$ cat src/rtl/ssd_scan_buffer_pkg.sv
// rtl/ssd_scan_buffer_pkg.sv - shared constants and types for the seven-segment scan buffer
package ssd_pkg;
    localparam int SEG_W = 8;
    typedef logic [SEG_W-1:0] seg_pat_t;

    localparam seg_pat_t SSD_BLANK  = 8'h00;
    localparam logic     MODE_SHIFT = 1'b0;
    localparam logic     MODE_ADDR  = 1'b1;
    localparam int       PWM_STEPS  = 16;
    localparam int       SCAN_DIV_DEFAULT = 100000;
endpackage

$ cat src/rtl/ssd_scan_buffer_if.sv
// rtl/ssd_scan_buffer_if.sv - write/brightness inputs and display pin outputs of the scan buffer
interface ssd_scan_buffer_if import ssd_pkg::*; #(
    parameter int NUM_DIGITS = 4
);
    localparam int IDX_W = $clog2(NUM_DIGITS);

    seg_pat_t                wr_val;
    logic [IDX_W-1:0]        wr_addr;
    logic                    wr_mode;
    logic                    write;
    logic                    clear;
    logic [3:0]              bright;
    logic [6:0]              seg;
    logic                    dp;
    logic [NUM_DIGITS-1:0]   an;
    logic                    frame;

    modport master (
        output wr_val, wr_addr, wr_mode, write, clear, bright,
        input  seg, dp, an, frame
    );

    modport slave (
        input  wr_val, wr_addr, wr_mode, write, clear, bright,
        output seg, dp, an, frame
    );
endinterface

$ cat src/rtl/ssd_scan_timer.sv
// rtl/ssd_scan_timer.sv - digit slot / PWM phase / digit index counters for the scan
module ssd_scan_timer import ssd_pkg::*; #(
    parameter int NUM_DIGITS = 4,
    parameter int SCAN_DIV   = SCAN_DIV_DEFAULT
) (
    input  logic                          clk,
    input  logic                          rst,
    output logic [$clog2(NUM_DIGITS)-1:0] idx,
    output logic [3:0]                    phase,
    output logic                          adv,
    output logic                          frame
);
    localparam int IDX_W   = $clog2(NUM_DIGITS);
    localparam int SUB_MAX = SCAN_DIV / PWM_STEPS - 1;
    localparam int SUB_W   = (SUB_MAX > 0) ? $clog2(SUB_MAX + 1) : 1;
    localparam logic [SUB_W-1:0] SUB_LAST = SUB_W'(SUB_MAX);
    localparam logic [IDX_W-1:0] IDX_LAST = IDX_W'(NUM_DIGITS - 1);

    logic [SUB_W-1:0] sub_cnt;
    logic             sub_wrap;

    assign sub_wrap = (sub_cnt == SUB_LAST);
    assign adv      = sub_wrap && (phase == 4'd15);

    // frame is high during the first cycle spent on digit 0 after a wrap
    always_ff @(posedge clk) begin
        if (rst) begin
            sub_cnt <= '0;
            phase   <= '0;
            idx     <= '0;
            frame   <= 1'b0;
        end else begin
            frame   <= adv && (idx == IDX_LAST);
            sub_cnt <= sub_wrap ? '0 : sub_cnt + 1'b1;
            if (sub_wrap)
                phase <= phase + 4'd1;
            if (adv)
                idx <= (idx == IDX_LAST) ? '0 : idx + 1'b1;
        end
    end
endmodule

$ cat src/rtl/ssd_scan_buffer.sv
// rtl/ssd_scan_buffer.sv - multiplexed seven-segment driver with digit buffer and per-digit PWM
module ssd_scan_buffer import ssd_pkg::*; #(
    parameter int NUM_DIGITS = 4,
    parameter int SCAN_DIV   = SCAN_DIV_DEFAULT,
    parameter bit ACTIVE_LOW = 1'b1
) (
    input logic               clk,
    input logic               rst,
    ssd_scan_buffer_if.slave  bus
);
    localparam int   IDX_W = $clog2(NUM_DIGITS);
    localparam logic POL   = ACTIVE_LOW;

    logic                  write_d;
    logic                  wpulse;
    seg_pat_t              digits [NUM_DIGITS];
    logic [3:0]            bright_q;
    logic [IDX_W-1:0]      idx;
    logic [3:0]            phase;
    logic                  adv;
    logic                  tmr_frame;
    logic                  lit;
    seg_pat_t              pat;
    logic [NUM_DIGITS-1:0] an_onehot;

    ssd_scan_timer #(
        .NUM_DIGITS (NUM_DIGITS),
        .SCAN_DIV   (SCAN_DIV)
    ) u_timer (
        .clk   (clk),
        .rst   (rst),
        .idx   (idx),
        .phase (phase),
        .adv   (adv),
        .frame (tmr_frame)
    );

    // Edge detector keeps tracking through reset so a level held across reset is not a new request
    always_ff @(posedge clk) write_d <= bus.write;
    assign wpulse = bus.write & ~write_d;

    always_ff @(posedge clk) begin
        if (rst || bus.clear) begin
            for (int k = 0; k < NUM_DIGITS; k++)
                digits[k] <= SSD_BLANK;
        end else if (wpulse) begin
            if (bus.wr_mode == MODE_SHIFT) begin
                for (int k = NUM_DIGITS - 1; k > 0; k--)
                    digits[k] <= digits[k-1];
                digits[0] <= bus.wr_val;
            end else if (int'(bus.wr_addr) < NUM_DIGITS) begin
                digits[bus.wr_addr] <= bus.wr_val;
            end
        end
    end

    always_ff @(posedge clk) begin
        if (rst)
            bright_q <= 4'd15;
        else if (adv)
            bright_q <= bus.bright;
    end

    always_comb begin
        lit            = (phase <= bright_q);
        an_onehot      = '0;
        an_onehot[idx] = 1'b1;
        pat            = lit ? digits[idx] : SSD_BLANK;
    end

    // Polarity is applied as the last step before the pin registers
    always_ff @(posedge clk) begin
        if (rst) begin
            bus.seg   <= {7{POL}};
            bus.dp    <= POL;
            bus.an    <= {NUM_DIGITS{POL}};
            bus.frame <= 1'b0;
        end else begin
            bus.seg   <= pat[6:0] ^ {7{POL}};
            bus.dp    <= pat[7] ^ POL;
            bus.an    <= (lit ? an_onehot : '0) ^ {NUM_DIGITS{POL}};
            bus.frame <= tmr_frame;
        end
    end
endmodule

$ cat src/flat_wrapper.sv
// flat-port wrapper written by rule: the top's interface ports become plain ports
module ssd_scan_buffer_flat import ssd_pkg::*;
#(
    parameter int NUM_DIGITS = 4,
    parameter int SCAN_DIV   = SCAN_DIV_DEFAULT,
    parameter bit ACTIVE_LOW = 1'b1
)
  (clk, rst, bus_wr_val, bus_wr_addr, bus_wr_mode, bus_write, bus_clear, bus_bright, bus_seg, bus_dp, bus_an, bus_frame);
  ssd_scan_buffer_if #(.NUM_DIGITS(NUM_DIGITS)) bus_i ();
  input logic clk;
  input logic rst;
  input wire logic [$bits(bus_i.wr_val)-1:0] bus_wr_val;
  input wire logic [$bits(bus_i.wr_addr)-1:0] bus_wr_addr;
  input wire logic [$bits(bus_i.wr_mode)-1:0] bus_wr_mode;
  input wire logic [$bits(bus_i.write)-1:0] bus_write;
  input wire logic [$bits(bus_i.clear)-1:0] bus_clear;
  input wire logic [$bits(bus_i.bright)-1:0] bus_bright;
  output wire logic [$bits(bus_i.seg)-1:0] bus_seg;
  output wire logic [$bits(bus_i.dp)-1:0] bus_dp;
  output wire logic [$bits(bus_i.an)-1:0] bus_an;
  output wire logic [$bits(bus_i.frame)-1:0] bus_frame;
  assign bus_i.wr_val = bus_wr_val;
  assign bus_i.wr_addr = bus_wr_addr;
  assign bus_i.wr_mode = bus_wr_mode;
  assign bus_i.write = bus_write;
  assign bus_i.clear = bus_clear;
  assign bus_i.bright = bus_bright;
  assign bus_seg = bus_i.seg;
  assign bus_dp = bus_i.dp;
  assign bus_an = bus_i.an;
  assign bus_frame = bus_i.frame;
  ssd_scan_buffer #(.NUM_DIGITS(NUM_DIGITS), .SCAN_DIV(SCAN_DIV), .ACTIVE_LOW(ACTIVE_LOW)) u_core (.clk(clk), .rst(rst), .bus(bus_i));
endmodule
$ cat config.mk
export PLATFORM = asap7
export DESIGN_NAME = ssd_scan_buffer_flat
export DESIGN_NICKNAME = d
export VERILOG_FILES = /design/src/rtl/ssd_scan_buffer_pkg.sv /design/src/rtl/ssd_scan_buffer_if.sv /design/src/rtl/ssd_scan_timer.sv /design/src/rtl/ssd_scan_buffer.sv /design/src/flat_wrapper.sv
export SDC_FILE = /design/constraint.sdc
export NUM_CORES = 1
export LEC_CHECK = 0
export BUFFER_PORTS_ARGS = -buffer_cell BUFx2_ASAP7_75t_R
export CAP_MARGIN = 20
export CORE_UTILIZATION = 55
export CORNER = WC
export CTS_CLUSTER_DIAMETER = 20
export CTS_CLUSTER_SIZE = 12
export DETAILED_ROUTE_END_ITERATION = 8
export GPL_TIMING_DRIVEN = 0
export MAX_ROUTING_LAYER = M5
export PLACE_DENSITY_LB_ADDON = 0.25
export SYNTH_ARGS = -nofsm -noshare
export SYNTH_HDL_FRONTEND = slang
export SYNTH_SLANG_ARGS = --single-unit
$ cat constraint.sdc
# times in ps, capacitances in fF
create_clock -name clk -period 1190 [get_ports clk]
set_input_delay 59.5 -clock clk [delete_from_list [all_inputs] [get_ports clk]]
set_output_delay 59.5 -clock clk [all_outputs]
set_load 2 [all_outputs]
$ cat asap7_excerpts/config.mk
# From asap7/config.mk (excerpt)
# A value set with ?= is a default, which the design's own settings replace.
export DONT_USE_CELLS          = *x1p*_ASAP7* *xp*_ASAP7*
export DONT_USE_CELLS          += SDF* ICG*
export PLACE_DENSITY ?= 0.60
export MIN_ROUTING_LAYER       ?= M2
export MIN_CLK_ROUTING_LAYER   ?= M4
export MAX_ROUTING_LAYER       ?= M7
$ cat asap7_excerpts/tech.lef
# From asap7/lef/asap7_tech_1x_201209.lef (excerpt)
LAYER M2
  TYPE ROUTING ;
  DIRECTION HORIZONTAL ;
  WIDTH 0.018 ;
  PITCH 0.045 0.036 ;
END M2
LAYER M3
  TYPE ROUTING ;
  DIRECTION VERTICAL ;
  PITCH 0.036 ;
  WIDTH 0.018 ;
END M3
LAYER M4
  TYPE ROUTING ;
  DIRECTION HORIZONTAL ;
  PITCH 0.048 ;
  WIDTH 0.024 ;
END M4
LAYER M5
  TYPE ROUTING ;
  DIRECTION VERTICAL ;
  PITCH 0.048 ;
  WIDTH 0.024 ;
END M5
LAYER M6
  TYPE ROUTING ;
  DIRECTION HORIZONTAL ;
  PITCH 0.064 ;
  WIDTH 0.032 ;
END M6
LAYER M7
  TYPE ROUTING ;
  DIRECTION VERTICAL ;
  PITCH 0.064 ;
  WIDTH 0.032 ;
  TYPE ROUTING ;
  DIRECTION VERTICAL ;
END M7
# From asap7/lef/asap7sc7p5t_28_R_1x_220121a.lef (excerpt)
SITE asap7sc7p5t
  CLASS CORE ;
  SIZE 0.054 BY 0.270 ;
END asap7sc7p5t
$ cat asap7_excerpts/setRC.tcl
# From asap7/setRC.tcl (excerpt)
# Resistance in kohm and capacitance in fF, per um of wire. Final timing uses extracted values instead.
set_layer_rc -layer M2 -resistance 4.62311E-02 -capacitance 1.84542E-01
set_layer_rc -layer M3 -resistance 3.63251E-02 -capacitance 1.53955E-01
set_layer_rc -layer M4 -resistance 2.03083E-02 -capacitance 1.89434E-01
set_layer_rc -layer M5 -resistance 1.93005E-02 -capacitance 1.71593E-01
set_layer_rc -layer M6 -resistance 1.18619E-02 -capacitance 1.76146E-01
set_layer_rc -layer M7 -resistance 1.25311E-02 -capacitance 1.47030E-01
set_wire_rc -signal -resistance 3.23151E-02 -capacitance 1.73323E-01
set_wire_rc -clock -resistance 5.13971E-02 -capacitance 1.44549E-01
$ cat asap7_excerpts/cells.lib
/* Excerpt of the cell library that the flow read, with its values unchanged. It holds, for a
   selection of cell families, the type with the most instances after synthesis (run 1). Some cells
   of the worst setup path after synthesis (run 1) are included. Delay tables are given for some
   arcs of that path, cut to the rows and columns near its slews and loads. Of an arc's conditions,
   only those that set its delay on the path are kept. Further tables are examples, with their first
   few index points only. All files have the units and conditions of the first. Other cells,
   attributes and tables are omitted. */
/* asap7/lib/NLDM/asap7sc7p5t_AO_RVT_SS_nldm_211120.lib.gz */
library (asap7sc7p5t_AO_RVT_SS_nldm_211120) {
  delay_model : table_lookup;
  capacitive_load_unit (1,ff);
  leakage_power_unit : "1pW";
  time_unit : "1ps";
  voltage_unit : "1V";
  nom_temperature : 100;
  nom_voltage : 0.63;
  operating_conditions (PVT_0P63V_100C) {
    process : 1;
    temperature : 100;
    voltage : 0.63;
  }
  cell (AO222x2_ASAP7_75t_R) {
    area : 0.17496;
    leakage_power () {
      value : 2685.17;
    }
    pin (Y) {
      direction : output;
      function : "(A1 * A2) + (B1 * B2) + (C1 * C2)";
    }
    pin (A1) {
      direction : input;
      capacitance : 0.505873;
      rise_capacitance : 0.501948;
      fall_capacitance : 0.505873;
    }
    pin (A2) {
      direction : input;
      capacitance : 0.476042;
      rise_capacitance : 0.476042;
      fall_capacitance : 0.475;
    }
    pin (B1) {
      direction : input;
      capacitance : 0.502801;
      rise_capacitance : 0.49837;
      fall_capacitance : 0.502801;
    }
    pin (B2) {
      direction : input;
      capacitance : 0.460242;
      rise_capacitance : 0.460242;
      fall_capacitance : 0.458465;
    }
    pin (C1) {
      direction : input;
      capacitance : 0.547447;
      rise_capacitance : 0.547447;
      fall_capacitance : 0.546457;
    }
    pin (C2) {
      direction : input;
      capacitance : 0.504078;
      rise_capacitance : 0.504078;
      fall_capacitance : 0.498613;
    }
  }
}
/* asap7/lib/NLDM/asap7sc7p5t_INVBUF_RVT_SS_nldm_220122.lib.gz */
library (asap7sc7p5t_INVBUF_RVT_SS_nldm_211120) {
  cell (INVx1_ASAP7_75t_R) {
    area : 0.04374;
    leakage_power () {
      value : 707.158;
    }
    pin (Y) {
      direction : output;
      function : "!A";
    }
    pin (A) {
      direction : input;
      capacitance : 0.578766;
      rise_capacitance : 0.578766;
      fall_capacitance : 0.578112;
    }
  }
}
/* asap7/lib/NLDM/asap7sc7p5t_SEQ_RVT_SS_nldm_220123.lib */
library (asap7sc7p5t_SEQ_RVT_SS_nldm_220123) {
  lu_table_template (delay_template_7x7) {
    variable_1 : input_net_transition;
    variable_2 : total_output_net_capacitance;
  }
  power_lut_template (passive_power_template_7x1) {
    variable_1 : input_transition_time;
  }
  cell (DFFHQNx1_ASAP7_75t_R) {
    area : 0.2916;
    leakage_power () {
      value : 3148.24;
    }
    pin (QN) {
      direction : output;
      function : "IQN";
      timing () {
        related_pin : "CLK";
        timing_sense : non_unate;
        timing_type : rising_edge;
        cell_fall (delay_template_7x7) {
          index_1 ("5, 10, 20");
          index_2 ("2.88, 5.76, 11.52");
          values ( \
            "90.3294, 109.369, 140.568", \
            "92.1511, 111.196, 142.39", \
            "95.7604, 114.813, 145.952" \
          );
        }
      }
    }
    pin (CLK) {
      direction : input;
      capacitance : 0.446638;
      rise_capacitance : 0.446567;
      fall_capacitance : 0.446638;
      internal_power () {
        when : "(!D * !QN)";
        fall_power (passive_power_template_7x1) {
          index_1 ("5, 10, 20");
          values ( \
            "0.451302, 0.449199, 0.445102" \
          );
        }
      }
    }
    pin (D) {
      direction : input;
      capacitance : 0.524726;
      rise_capacitance : 0.524726;
      fall_capacitance : 0.518657;
    }
    ff (IQN,IQNN) {
      clocked_on : "CLK";
      next_state : "!D";
    }
  }
}
/* asap7/lib/NLDM/asap7sc7p5t_SIMPLE_RVT_SS_nldm_211120.lib.gz */
library (asap7sc7p5t_SIMPLE_RVT_SS_nldm_211120) {
  lu_table_template (delay_template_7x7_x1) {
    variable_1 : input_net_transition;
    variable_2 : total_output_net_capacitance;
  }
  cell (AND2x4_ASAP7_75t_R) {
    area : 0.1458;
    pin (Y) {
      direction : output;
      function : "(A * B)";
      timing () {
        related_pin : "B";
        timing_sense : positive_unate;
        timing_type : combinational;
        cell_rise (delay_template_7x7_x1) {
          index_1 ("10, 20");
          index_2 ("2.88, 5.76");
          values ( \
            "28.371, 33.9928", \
            "31.7077, 37.3114" \
          );
        }
      }
    }
    pin (A) {
      direction : input;
      capacitance : 0.952813;
      rise_capacitance : 0.952813;
      fall_capacitance : 0.933266;
    }
    pin (B) {
      direction : input;
      capacitance : 0.914873;
      rise_capacitance : 0.914334;
      fall_capacitance : 0.914873;
    }
  }
  cell (NAND2x1_ASAP7_75t_R) {
    area : 0.08748;
    leakage_power () {
      value : 1019.9;
    }
    pin (Y) {
      direction : output;
      function : "(!A) + (!B)";
    }
    pin (A) {
      direction : input;
      capacitance : 0.924899;
      rise_capacitance : 0.924899;
      fall_capacitance : 0.89242;
    }
    pin (B) {
      direction : input;
      capacitance : 0.924444;
      rise_capacitance : 0.924352;
      fall_capacitance : 0.924444;
    }
  }
  cell (OR4x2_ASAP7_75t_R) {
    area : 0.11664;
    pin (Y) {
      direction : output;
      function : "(A) + (B) + (C) + (D)";
      timing () {
        related_pin : "D";
        timing_sense : positive_unate;
        timing_type : combinational;
        cell_fall (delay_template_7x7_x1) {
          index_1 ("20, 40, 80");
          index_2 ("2.88, 5.76, 11.52");
          values ( \
            "80.8113, 92.2387, 110.545", \
            "83.9316, 95.3649, 113.635", \
            "89.707, 101.082, 119.359" \
          );
        }
      }
    }
    pin (A) {
      direction : input;
      capacitance : 0.552405;
      rise_capacitance : 0.552405;
      fall_capacitance : 0.549539;
    }
    pin (B) {
      direction : input;
      capacitance : 0.507768;
      rise_capacitance : 0.502004;
      fall_capacitance : 0.507768;
    }
    pin (C) {
      direction : input;
      capacitance : 0.505396;
      rise_capacitance : 0.498599;
      fall_capacitance : 0.505396;
    }
    pin (D) {
      direction : input;
      capacitance : 0.523285;
      rise_capacitance : 0.51394;
      fall_capacitance : 0.523285;
    }
  }
  cell (OR5x1_ASAP7_75t_R) {
    area : 0.11664;
    pin (Y) {
      direction : output;
      function : "(A) + (B) + (C) + (D) + (E)";
      timing () {
        related_pin : "E";
        timing_sense : positive_unate;
        timing_type : combinational;
        cell_fall (delay_template_7x7_x1) {
          index_1 ("20, 40");
          index_2 ("0.72, 1.44");
          values ( \
            "73.7134, 80.7947", \
            "76.7967, 83.8743" \
          );
        }
      }
    }
    pin (A) {
      direction : input;
      capacitance : 0.483058;
      rise_capacitance : 0.483058;
      fall_capacitance : 0.480976;
    }
    pin (B) {
      direction : input;
      capacitance : 0.434739;
      rise_capacitance : 0.428503;
      fall_capacitance : 0.434739;
    }
    pin (C) {
      direction : input;
      capacitance : 0.433194;
      rise_capacitance : 0.425076;
      fall_capacitance : 0.433194;
    }
    pin (D) {
      direction : input;
      capacitance : 0.434474;
      rise_capacitance : 0.424912;
      fall_capacitance : 0.434474;
    }
    pin (E) {
      direction : input;
      capacitance : 0.47167;
      rise_capacitance : 0.461119;
      fall_capacitance : 0.47167;
    }
  }
  cell (OR5x2_ASAP7_75t_R) {
    area : 0.13122;
    pin (Y) {
      direction : output;
      function : "(A) + (B) + (C) + (D) + (E)";
      timing () {
        related_pin : "D";
        timing_sense : positive_unate;
        timing_type : combinational;
        cell_fall (delay_template_7x7_x1) {
          index_1 ("40, 80");
          index_2 ("2.88, 5.76");
          values ( \
            "100.117, 112.712", \
            "105.874, 118.489" \
          );
        }
      }
    }
    pin (A) {
      direction : input;
      capacitance : 0.482378;
      rise_capacitance : 0.482378;
      fall_capacitance : 0.475361;
    }
    pin (B) {
      direction : input;
      capacitance : 0.432073;
      rise_capacitance : 0.428502;
      fall_capacitance : 0.432073;
    }
    pin (C) {
      direction : input;
      capacitance : 0.430421;
      rise_capacitance : 0.424835;
      fall_capacitance : 0.430421;
    }
    pin (D) {
      direction : input;
      capacitance : 0.432765;
      rise_capacitance : 0.425255;
      fall_capacitance : 0.432765;
    }
    pin (E) {
      direction : input;
      capacitance : 0.470521;
      rise_capacitance : 0.460639;
      fall_capacitance : 0.470521;
    }
  }
  cell (XOR2x2_ASAP7_75t_R) {
    area : 0.16038;
    pin (Y) {
      direction : output;
      function : "(A * !B) + (!A * B)";
      timing () {
        related_pin : "B";
        timing_sense : negative_unate;
        timing_type : combinational;
        when : "A";
        cell_rise (delay_template_7x7_x1) {
          index_1 ("10, 20, 40");
          index_2 ("1.44, 2.88");
          values ( \
            "49.7618, 55.7399", \
            "53.2917, 59.2748", \
            "59.9333, 65.8999" \
          );
        }
      }
    }
    pin (A) {
      direction : input;
      capacitance : 0.847255;
      rise_capacitance : 0.783507;
      fall_capacitance : 0.847255;
    }
    pin (B) {
      direction : input;
      capacitance : 0.901156;
      rise_capacitance : 0.901156;
      fall_capacitance : 0.893152;
    }
  }
}
# Word-level counts from Yosys, hierarchy flattened
# Memory sizes are Yosys's and may differ from the RTL's. A register that Yosys moved wholly into a read port is not among the register bits.
# Index checks and enable logic that the tools add are counted.
[totals]
ff_bits = 38
in_bits = 19
mem_bits_rw = 32
n_memories = 1
[mem_list]
columns = ["name", "words", "width", "read_ports", "rd_ports_with_merged_regs", "write_ports", "line", "source"]
rows = [
  ["u_core.digits", 4, 8, 4, 1, 4, "ssd_scan_buffer.sv:16", "seg_pat_t digits [NUM_DIGITS];"],
]
[op_classes]
reduce_logical = 6
addsub = 3
n_eq_ne = 3
order_cmp = 3
mux = 24
bitwise = 9
[op_table]
columns = ["cell", "n"]
rows = [
  ["8-bit 2-to-1 mux", 6],
  ["13-bit by 1-bit adder with 13-bit output (second input constant)", 1],
  ["13-bit equality test (second input constant)", 1],
  ["1-bit 2-to-1 mux", 12],
  ["2-bit 2-to-1 mux", 4],
  ["8-bit OR reduction", 1],
  ["7-bit NOT", 1],
  ["4-bit by 1-bit adder with 4-bit output (second input constant)", 1],
  ["4-bit equality test (second input constant)", 1],
  ["4-bit <= comparator", 1],
  ["4-bit 2-to-1 mux", 1],
  ["4-bit NOT", 1],
  ["1-bit OR", 4],
  ["1-bit logical AND", 3],
  ["2-bit by 3-bit less-than comparator with 1-bit output (second input constant)", 1],
  ["2-bit by 1-bit adder with 2-bit output (second input constant)", 1],
  ["1-bit demux with 2-bit select", 1],
  ["2-bit equality test (second input constant)", 1],
  ["2-bit by 1-bit >= comparator with 1-bit output (second input constant)", 1],
  ["1-bit NOT", 2],
  ["2-bit OR reduction", 1],
  ["1-bit AND", 1],
  ["1-bit logical OR", 1],
]

# Longest topological paths before layout
# Gate-level depths: netlist (run 1).
[logic_depth]
ltp_word = 7
depth_mapped = 6
ltp_nobuf = 5

# Hierarchy
# From an unflattened synthesis (run 1), not the netlist that was laid out.
[unflattened]
hier_cells = 374
area_unflattened_um2 = 48.537
[by_module_without_submodules]
columns = ["module", "area_per_inst_um2", "instances", "cells_per_inst", "seq_area_each_um2"]
rows = [
  ["ssd_scan_buffer", 33.563, 1, 252, 14.580],
  ["ssd_scan_timer", 14.974, 1, 122, 5.832],
]

# Worst setup path after synthesis (run 1)
# No wires, ideal clock.
[synth_path]
path_type = "reg2reg"
from = "reg u_core.u_timer.sub_cnt[0]"
to = "reg u_core.u_timer.sub_cnt[12]"
n_path_buf = 0
path_stages_with_launch = 6
arrival_ps = 447.2
setup_slack_ps = 715.2
path_cell_list = "DFFHQNx1 > OR5x2 > OR4x2 > OR5x1 > XOR2x2 > AND2x4"
[synth_between]
elab_chain_len = 2
elab_cells_between_ends = 3
[synth_rtl]
columns = ["item", "line", "source"]
rows = [
  ["from (decl)", "ssd_scan_timer.sv:19", "logic [SUB_W-1:0] sub_cnt;"],
  ["from (signal assigned)", "ssd_scan_timer.sv:34", "sub_cnt <= sub_wrap ? '0 : sub_cnt + 1'b1;"],
  ["branches (longest 2 deep; another with 13-bit by 1-bit adder with 13-bit output)", "n/a", ""],
]
# Several ways; the timed one is not identified.
# A chain may end at the register's enable or synchronous reset.

# Final worst setup path (run 1)
# Same ends and word-level chain as after synthesis.

# Cells and area after synthesis (run 1), for the excerpt's cell types
[synth_cells_by_type]
columns = ["lib_cell", "n", "total_area_um2"]
rows = [
  ["DFFHQNx1", 72, 20.995],
  ["INVx1", 61, 2.668],
  ["NAND2x1", 31, 2.712],
  ["AO222x2", 25, 4.374],
  ["OR5x1", 3, 0.350],
  ["XOR2x2", 2, 0.321],
  ["AND2x4", 1, 0.146],
  ["OR5x2", 1, 0.131],
  ["OR4x2", 1, 0.117],
  ["types not in the excerpt (19)", 133, 13.180],
  ["all cells", 330, 44.994],
]

# Cell delays on the worst setup path before layout (run 1)
# No wires, ideal clock.
[synth_path_start]
path_type = "reg2reg"
launch_clock_arrival_ps = 0.0
[synth_path_arcs]
columns = ["lib_cell", "arc", "edge_in_out", "in_slew_ps", "output_load_fF", "arc_delay_ps", "t_out_ps"]
rows = [
  ["DFFHQNx1", "CLK to QN", "rise to fall", 0.0, 3.81, 94.6, 94.6],
  ["OR5x2", "D to Y", "fall to fall", 63.5, 2.94, 103.8, 198.4],
  ["OR4x2", "D to Y", "fall to fall", 41.7, 2.89, 84.2, 282.7],
  ["OR5x1", "E to Y", "fall to fall", 36.3, 1.39, 82.8, 365.5],
  ["XOR2x2", "B to Y", "fall to rise", 34.0, 0.91, 55.7, 421.2],
  ["AND2x4", "B to Y", "rise to rise", 16.5, 0.52, 26.0, 447.2],
]
[synth_capture]
arrival_ps = 447.2
t_required_ps = 1162.4
setup_slack_ps = 715.2

==> results.sh, run 1 <==
export IMPL_n_antenna_cell=0
export IMPL_cts_root_buffer="BUFx2"
export IMPL_cts_sinks=72
export IMPL_p_sw_frac=0.225
export IMPL_dr_wl_m3_um=369
export IMPL_max_stage_delay_ps=117
export IMPL_finalPower_mw=0.102
export IMPL_fin_crit_sh=0.416
export IMPL_dr_wl_m4_um=71
export IMPL_worst_path_max_delay_cell="DFFHQNx1"
export IMPL_path_clk_slew_ps=55
export IMPL_synthFlopType="DFFHQNx1"
export IMPL_std_cell_rows=33
export IMPL_fp_dieH_um=11.0
export IMPL_core_area_um2=80.4
export IMPL_synthToLayoutAreaGrowth_pct=14.8
export IMPL_hold_viol=0
export IMPL_drt_vias_per_instance=6.89
export IMPL_synthTopCellsByArea="DFFHQNx1 47%, AO222x2 9.7%, NAND2x1 6.0%"
export IMPL_cellLeakagePower_nw=668
export IMPL_grt_pass1_wl_um=1290
export IMPL_path_class="flop to flop"
export IMPL_p_switching_mw=0.0229
export IMPL_worstPathMaxFanout=6
export IMPL_cts_max_level=3
export IMPL_period_needed_ps=495
export IMPL_ant_nets=0
export IMPL_die_area_um2=122
export IMPL_m2_length_um=308
export IMPL_dpl_instance_area_um2=49.2
export IMPL_fin_area_um2=51.7
export IMPL_power_frac_seq=0.564
export IMPL_gp_congestion=0.560
export IMPL_fillerInstances=431
export IMPL_fin_skew_ps=11.4
export IMPL_vias=3122
export IMPL_endpoint_kind="flop"
export IMPL_synthArstFlopShare=0
export IMPL_ys_ff_latch=72
export IMPL_setup_viol=0
export IMPL_clock_latency_ps=99
export IMPL_ys_warn_count=1
export IMPL_hold_path_class="primary input to flop"
export IMPL_nNetsFinal=401
export IMPL_grt_max_degree=13
export IMPL_synth_area_per_cell_um2=0.136
export IMPL_cap_violations=0
export IMPL_path_cells="OR5x2, OR4x2, OR5x1, XOR2x2, AND2x4"
export IMPL_wl_per_cell_um=1.70
export IMPL_yosys_area_top_type="DFFHQNx1"
export IMPL_synth_top_cell_area_share=0.467
export IMPL_clock_path_buffers=2
export IMPL_drt_first_pass_iters=4
export IMPL_ios=32
export IMPL_die_w_um=11.0
export IMPL_synthMostInstantiatedCell="DFFHQNx1"
export IMPL_seq_area_frac_synth=0.467
export IMPL_syn_inst=330
export IMPL_status="completed"
export IMPL_power_frac_comb=0.056
export IMPL_post_dp_hpwl_um=544
export IMPL_initial_core_util=0.560
export IMPL_grt_overflow_total=0
export IMPL_tns_ps=0
export IMPL_worst_slack_ps=695
export IMPL_synth_fp_nets=349
export IMPL_synthTopCellsByCount="72 x DFFHQNx1, 61 x INVx1, 31 x NAND2x1, 25 x AO222x2, 17 x AND3x1"
export IMPL_synth_distinct_cells=28
export IMPL_wl_um=771
export IMPL_tightest_slew_ps=185
export IMPL_syn_area_um2=45.0
export IMPL_fmax_ghz=2.02
export IMPL_power_density_nw_per_um2=1970
export IMPL_pre_cts_ws_ps=697
export IMPL_critPathLaunchType="flop"
export IMPL_max_slew_margin=0.422
export IMPL_grtUsageTotal=0.106
export IMPL_holdWs_ps=13.1
export IMPL_cts_made_buffers=9
export IMPL_power_share_clock=0.380
export IMPL_required_ps=1273
export IMPL_ir_worst_vdd_mv=0.590
export IMPL_drive_above_1_share=0.372
export IMPL_crit_arrival_ps=578
export IMPL_tritoncts="done"
export IMPL_grt_pass1_vias=2936
export IMPL_initialDrtViolationCount=115
export IMPL_slew_violations=0
export IMPL_cts_setup_buffers=0
export IMPL_route_detailed_drc=0
export IMPL_portBuffers=31
export IMPL_p_int_mw=0.0780
export IMPL_rsz0062_at_grt="no"
==> sequential cells by signal, indices dropped and copies added, names as in the netlist, named ones only <==
signal                  cells
u_core.u_timer.phase        4
u_core.bus.dp               1
u_core.bus.frame            1
u_core.bus.seg              7
u_core.bright_q             4
u_core.u_timer.idx          2
u_core.write_d              1
u_core.u_timer.frame        1
u_core.u_timer.sub_cnt     13
u_core.bus.an               4
u_core.digits              32
==> worst max-delay path: cells and delay by family (launching register included) <==
family        cells  cell delay (ps)
xor+xnor          1               58
flops             1              117
simple gates      4              307
==> power groups by stage <==
| stage | Sequential, mW | Clock [mW] | Combinational [mW] |
|---|---|---|---|
| 2_1_floorplan | 0.0597 | 0 | 0.00335 |
| 3_3_place_gp | 0.0598 | 0 | 0.00512 |
| 3_5_place_dp | 0.0598 | 0 | 0.00518 |
| 4_1_cts | 0.0573 | 0.0387 | 0.00563 |
| 5_1_grt | 0.0574 | 0.0406 | 0.00590 |
| 6_report | 0.0573 | 0.0386 | 0.00564 |
==> cell families (layout without fill, tap and decap cells) <==
kind of cell	count (synthesis)	in the layout	share of synthesized area
xor+xnor	7	7	0.0253
compound gates	71	71	0.210
simple gates	108	108	0.221
buf+inv	72	129	0.0771
flops	72	72	0.467
==> path summary, 6_finish.rpt <==
path	from	end	slack [ps]	depth (start not counted)
min reg2reg	u_core.u_timer.frame	u_core.bus.frame	72	1
max reg2reg	u_core.u_timer.sub_cnt[0]	u_core.u_timer.sub_cnt[12]	695	5
max	u_core.u_timer.sub_cnt[0]	u_core.u_timer.sub_cnt[12]	695	5
min	bus_write	u_core.write_d	13	3
==> layer usage <==
metal,up-vias,share of wire,GRT usage
M4,24,0.092,0.0200
M3,175,0.48,0.162
M5,0,0.027,0.0290
M6,0,0,-
M2,1667,0.40,0.185
M7,-,0,-
M1,1256,-,-
==> area by class of cell <==
| type | count | area (um^2) | share of cell area |
|---|---|---|---|
| flip-flops and latches | 72 | 21.0 | 0.406 |
| multi-input cells | 186 | 20.5 | 0.397 |
| repair buffers | 41 | 2.99 | 0.0578 |
| inverters | 61 | 2.67 | 0.0516 |
| well taps | 66 | 1.92 | 0.0372 |
| clock buffers | 14 | 1.59 | 0.0308 |
| plain buffers | 11 | 0.802 | 0.0155 |
| clock inverters | 2 | 0.175 | 0.00339 |
==> layout by cell type, fill, tap and decap left out, drive strengths merged, types with 5 or more instances in the layout <==
| cell | Yosys | routed |
|---|---|---|
| AND3 | 20 | 20 |
| AND2 | 11 | 11 |
| OA211 | 16 | 16 |
| OAI21 | 11 | 11 |
| NOR2 | 7 | 7 |
| OR2 | 10 | 10 |
| BUF | 11 | 66 |
| INV | 61 | 63 |
| AO21 | 15 | 15 |
| DFFHQN | 72 | 72 |
| XNOR2 | 5 | 5 |
| AO222 | 25 | 25 |
| OR4 | 6 | 6 |
| NAND2 | 31 | 31 |
| OR3 | 14 | 14 |
==> metrics by stage <==
stage,util,instances
finish,0.643,453
global route,0.643,453
CTS,0.643,453
detailed placement,0.612,427
global placement,0.612,427
floorplan,-,330
==> what timing repair did <==
action / 4_1_cts / 5_1_grt
resized for setup: 0 / 0
endpoints found under the hold margin: 10 / 0
hold buffers: 10 / 0
No activity file was read; power rests on OpenSTA's default activity.
==> inputs of run 2 (changes only) <==
Settings changed: ABC_AREA set to 1, CORE_UTILIZATION 55 to 54.
Clock period 1190 ps to 410 ps, I/O delays scaled along.
==> results.sh, run 2 <==
export IMPL_gp_congestion=0.565
export IMPL_required_ps=484
export IMPL_tightest_slew_ps=160
export IMPL_nNetsFinal=521
export IMPL_synth_top_cell_area_share=0.389
export IMPL_power_frac_seq=0.536
export IMPL_yosys_area_top_type="DFFHQNx1"
export IMPL_portBuffers=30
export IMPL_rsz0062_at_grt="no"
export IMPL_cpLargestDelayFamily="buffers and inverters"
export IMPL_cts_root_buffer="BUFx2"
export IMPL_tns_ps=0
export IMPL_drt_vias_per_instance=6.18
export IMPL_holdWs_ps=6.00
export IMPL_synthToLayoutAreaGrowth_pct=18.8
export IMPL_ios=32
export IMPL_power_frac_comb=0.082
export IMPL_cts_max_level=3
export IMPL_worst_path_max_delay_cell="DFFHQNx1"
export IMPL_pre_cts_ws_ps=18.4
export IMPL_fmax_ghz=2.57
export IMPL_cts_made_buffers=9
export IMPL_ys_warn_count=1
export IMPL_max_slew_margin=0.501
export IMPL_path_cells="BUFx2, NOR2x1, NAND3x1, NOR2x1, BUFx3, NAND3x1, BUFx2, NAND3x1"
export IMPL_grt_pass1_vias=3522
export IMPL_power_density_nw_per_um2=4830
export IMPL_die_area_um2=144
export IMPL_p_int_mw=0.232
export IMPL_die_w_um=12
export IMPL_worstPathMaxFanout=10
export IMPL_cellLeakagePower_nw=797
export IMPL_regMostFlops="u_core.digits"
export IMPL_syn_area_um2=54.0
export IMPL_drt_first_pass_iters=3
export IMPL_synthTopCellsByArea="DFFHQNx1 39%, NOR2x1 9.2%, AOI21x1 8.2%"
export IMPL_route_detailed_drc=0
export IMPL_syn_inst=408
export IMPL_synth_distinct_cells=27
export IMPL_synthFlopType="DFFHQNx1"
export IMPL_path_clk_slew_ps=58
export IMPL_power_share_clock=0.383
export IMPL_largest_register_ffs=32
export IMPL_setup_viol=0
export IMPL_fillerInstances=507
export IMPL_final_common_cell="BUFx2"
export IMPL_vias=3580
export IMPL_path_class="flop to flop"
export IMPL_slew_violations=0
export IMPL_synth_fp_nets=427
export IMPL_p_sw_frac=0.247
export IMPL_initialDrtViolationCount=68
export IMPL_synthMostInstantiatedCell="DFFHQNx1"
export IMPL_core_area_um2=96.6
export IMPL_grtUsageTotal=0.108
export IMPL_hold_path_class="primary input to flop"
export IMPL_top_regs="u_core.digits x32, u_core.u_timer.sub_cnt x13, u_core.bus.seg x7"
export IMPL_most_common_layout_cells="96 x BUFx2, 72 x DFFHQNx1, 55 x NOR2x1"
export IMPL_seq_area_frac_synth=0.389
export IMPL_synth_area_per_cell_um2=0.132
export IMPL_post_dp_hpwl_um=655
export IMPL_hold_viol=0
export IMPL_max_stage_delay_ps=106
export IMPL_ant_nets=0
export IMPL_worst_slack_ps=20.7
export IMPL_ys_ff_latch=72
export IMPL_initial_core_util=0.559
export IMPL_wl_per_cell_um=1.61
export IMPL_p_switching_mw=0.0765
export IMPL_fin_skew_ps=11.5
export IMPL_fin_area_um2=64.1
export IMPL_cap_violations=0
export IMPL_grt_max_degree=14
export IMPL_drive_above_1_share=0.282
export IMPL_std_cell_rows=36
export IMPL_cp_buffers_inverters=3
export IMPL_wl_um=931
export IMPL_cts_sinks=72
export IMPL_dpl_instance_area_um2=58.3
export IMPL_endpoint_kind="flop"
export IMPL_tritoncts="done"
export IMPL_synthTopCellsByCount="72 x DFFHQNx1, 57 x NOR2x1, 54 x INVx1, 50 x NAND2x1, 38 x AOI21x1"
export IMPL_critPathLaunchType="flop"
export IMPL_fp_dieH_um=12
export IMPL_ir_worst_vdd_mv=2.76
export IMPL_cpMostUsedCell="NAND3x1"
export IMPL_period_needed_ps=389
export IMPL_clock_path_buffers=2
export IMPL_crit_arrival_ps=464
export IMPL_fin_crit_sh=0.950
export IMPL_grt_pass1_wl_um=1580
export IMPL_grt_overflow_total=0
export IMPL_n_antenna_cell=0
export IMPL_clock_latency_ps=100
export IMPL_synthArstFlopShare=0
export IMPL_status="completed"
-- run 2: path summary, 6_finish.rpt --
check | startpoint | to | slack [ps] | cells after the start
setup / recovery | u_core.u_timer.sub_cnt[0] | u_core.bright_q[1] | 21 | 8
hold reg to reg | u_core.u_timer.frame | u_core.bus.frame | 67 | 1
setup reg to reg | u_core.u_timer.sub_cnt[0] | u_core.bright_q[1] | 21 | 8
hold / removal | bus_wr_val[1] | u_core.digits[1][1] | 6 | 5
-- run 2: what timing repair did --
action                                  CTS  global route
setup buffers                             0             1
hold endpoints to repair                 61            16
endpoints found under the setup margin    0            12
hold buffers                             43             9
resized for setup                         0             2
-- run 2: metal layers --
metal / vias up / routed length, um / track usage / share of wire
M1: 1509 / - / - / -
M2: 1913 / 364 / 0.176 / 0.39
M3: 122 / 497 / 0.180 / 0.53
M4: 36 / 45 / 0.0204 / 0.048
M5: 0 / 24 / 0.0253 / 0.026
M6: 0 / 0 / - / 0
M7: - / 0 / - / 0
-- run 2: worst reg2reg max path: cells and delay by family (launching register included) --
family / cells / stage delay [ps]
buf+inv: 3 / 140
flops: 1 / 106
simple gates: 5 / 120
-- run 2: area by class of cell --
class | instances | area, um^2 | share of cell area
Inverter | 57 | 2.54 | 0.0396
Clock inverter | 4 | 0.365 | 0.00568
Clock buffer | 12 | 1.50 | 0.0234
Sequential cell | 72 | 21.0 | 0.327
Tap cell | 72 | 2.10 | 0.0327
Timing Repair Buffer | 83 | 6.05 | 0.0943
Buffer | 13 | 1.60 | 0.0250
Multi-Input combinational cell | 266 | 29.0 | 0.452
-- run 2: through the flow --
stage	util	cells	power, mW
after floorplan	-	408	0.186
after global placement	0.604	510	0.192
after detailed placement	0.604	510	0.192
after CTS	0.655	569	0.309
after global routing	0.664	579	0.318
final	0.664	579	0.310
-- run 2: kinds of logic after synthesis --
family	after synthesis	synth area share
compound gates	105	0.227
xor+xnor	6	0.0178
buf+inv	70	0.0767
flops	72	0.389
simple gates	155	0.290
-- run 2: power groups by stage --
stage	combinational [mW]	clock (mW)	sequential, mW
6_report	0.0253	0.119	0.166
2_1_floorplan	0.0129	0	0.173
5_1_grt	0.0265	0.125	0.166
3_3_place_gp	0.0189	0	0.173
3_5_place_dp	0.0190	0	0.173
4_1_cts	0.0238	0.120	0.166
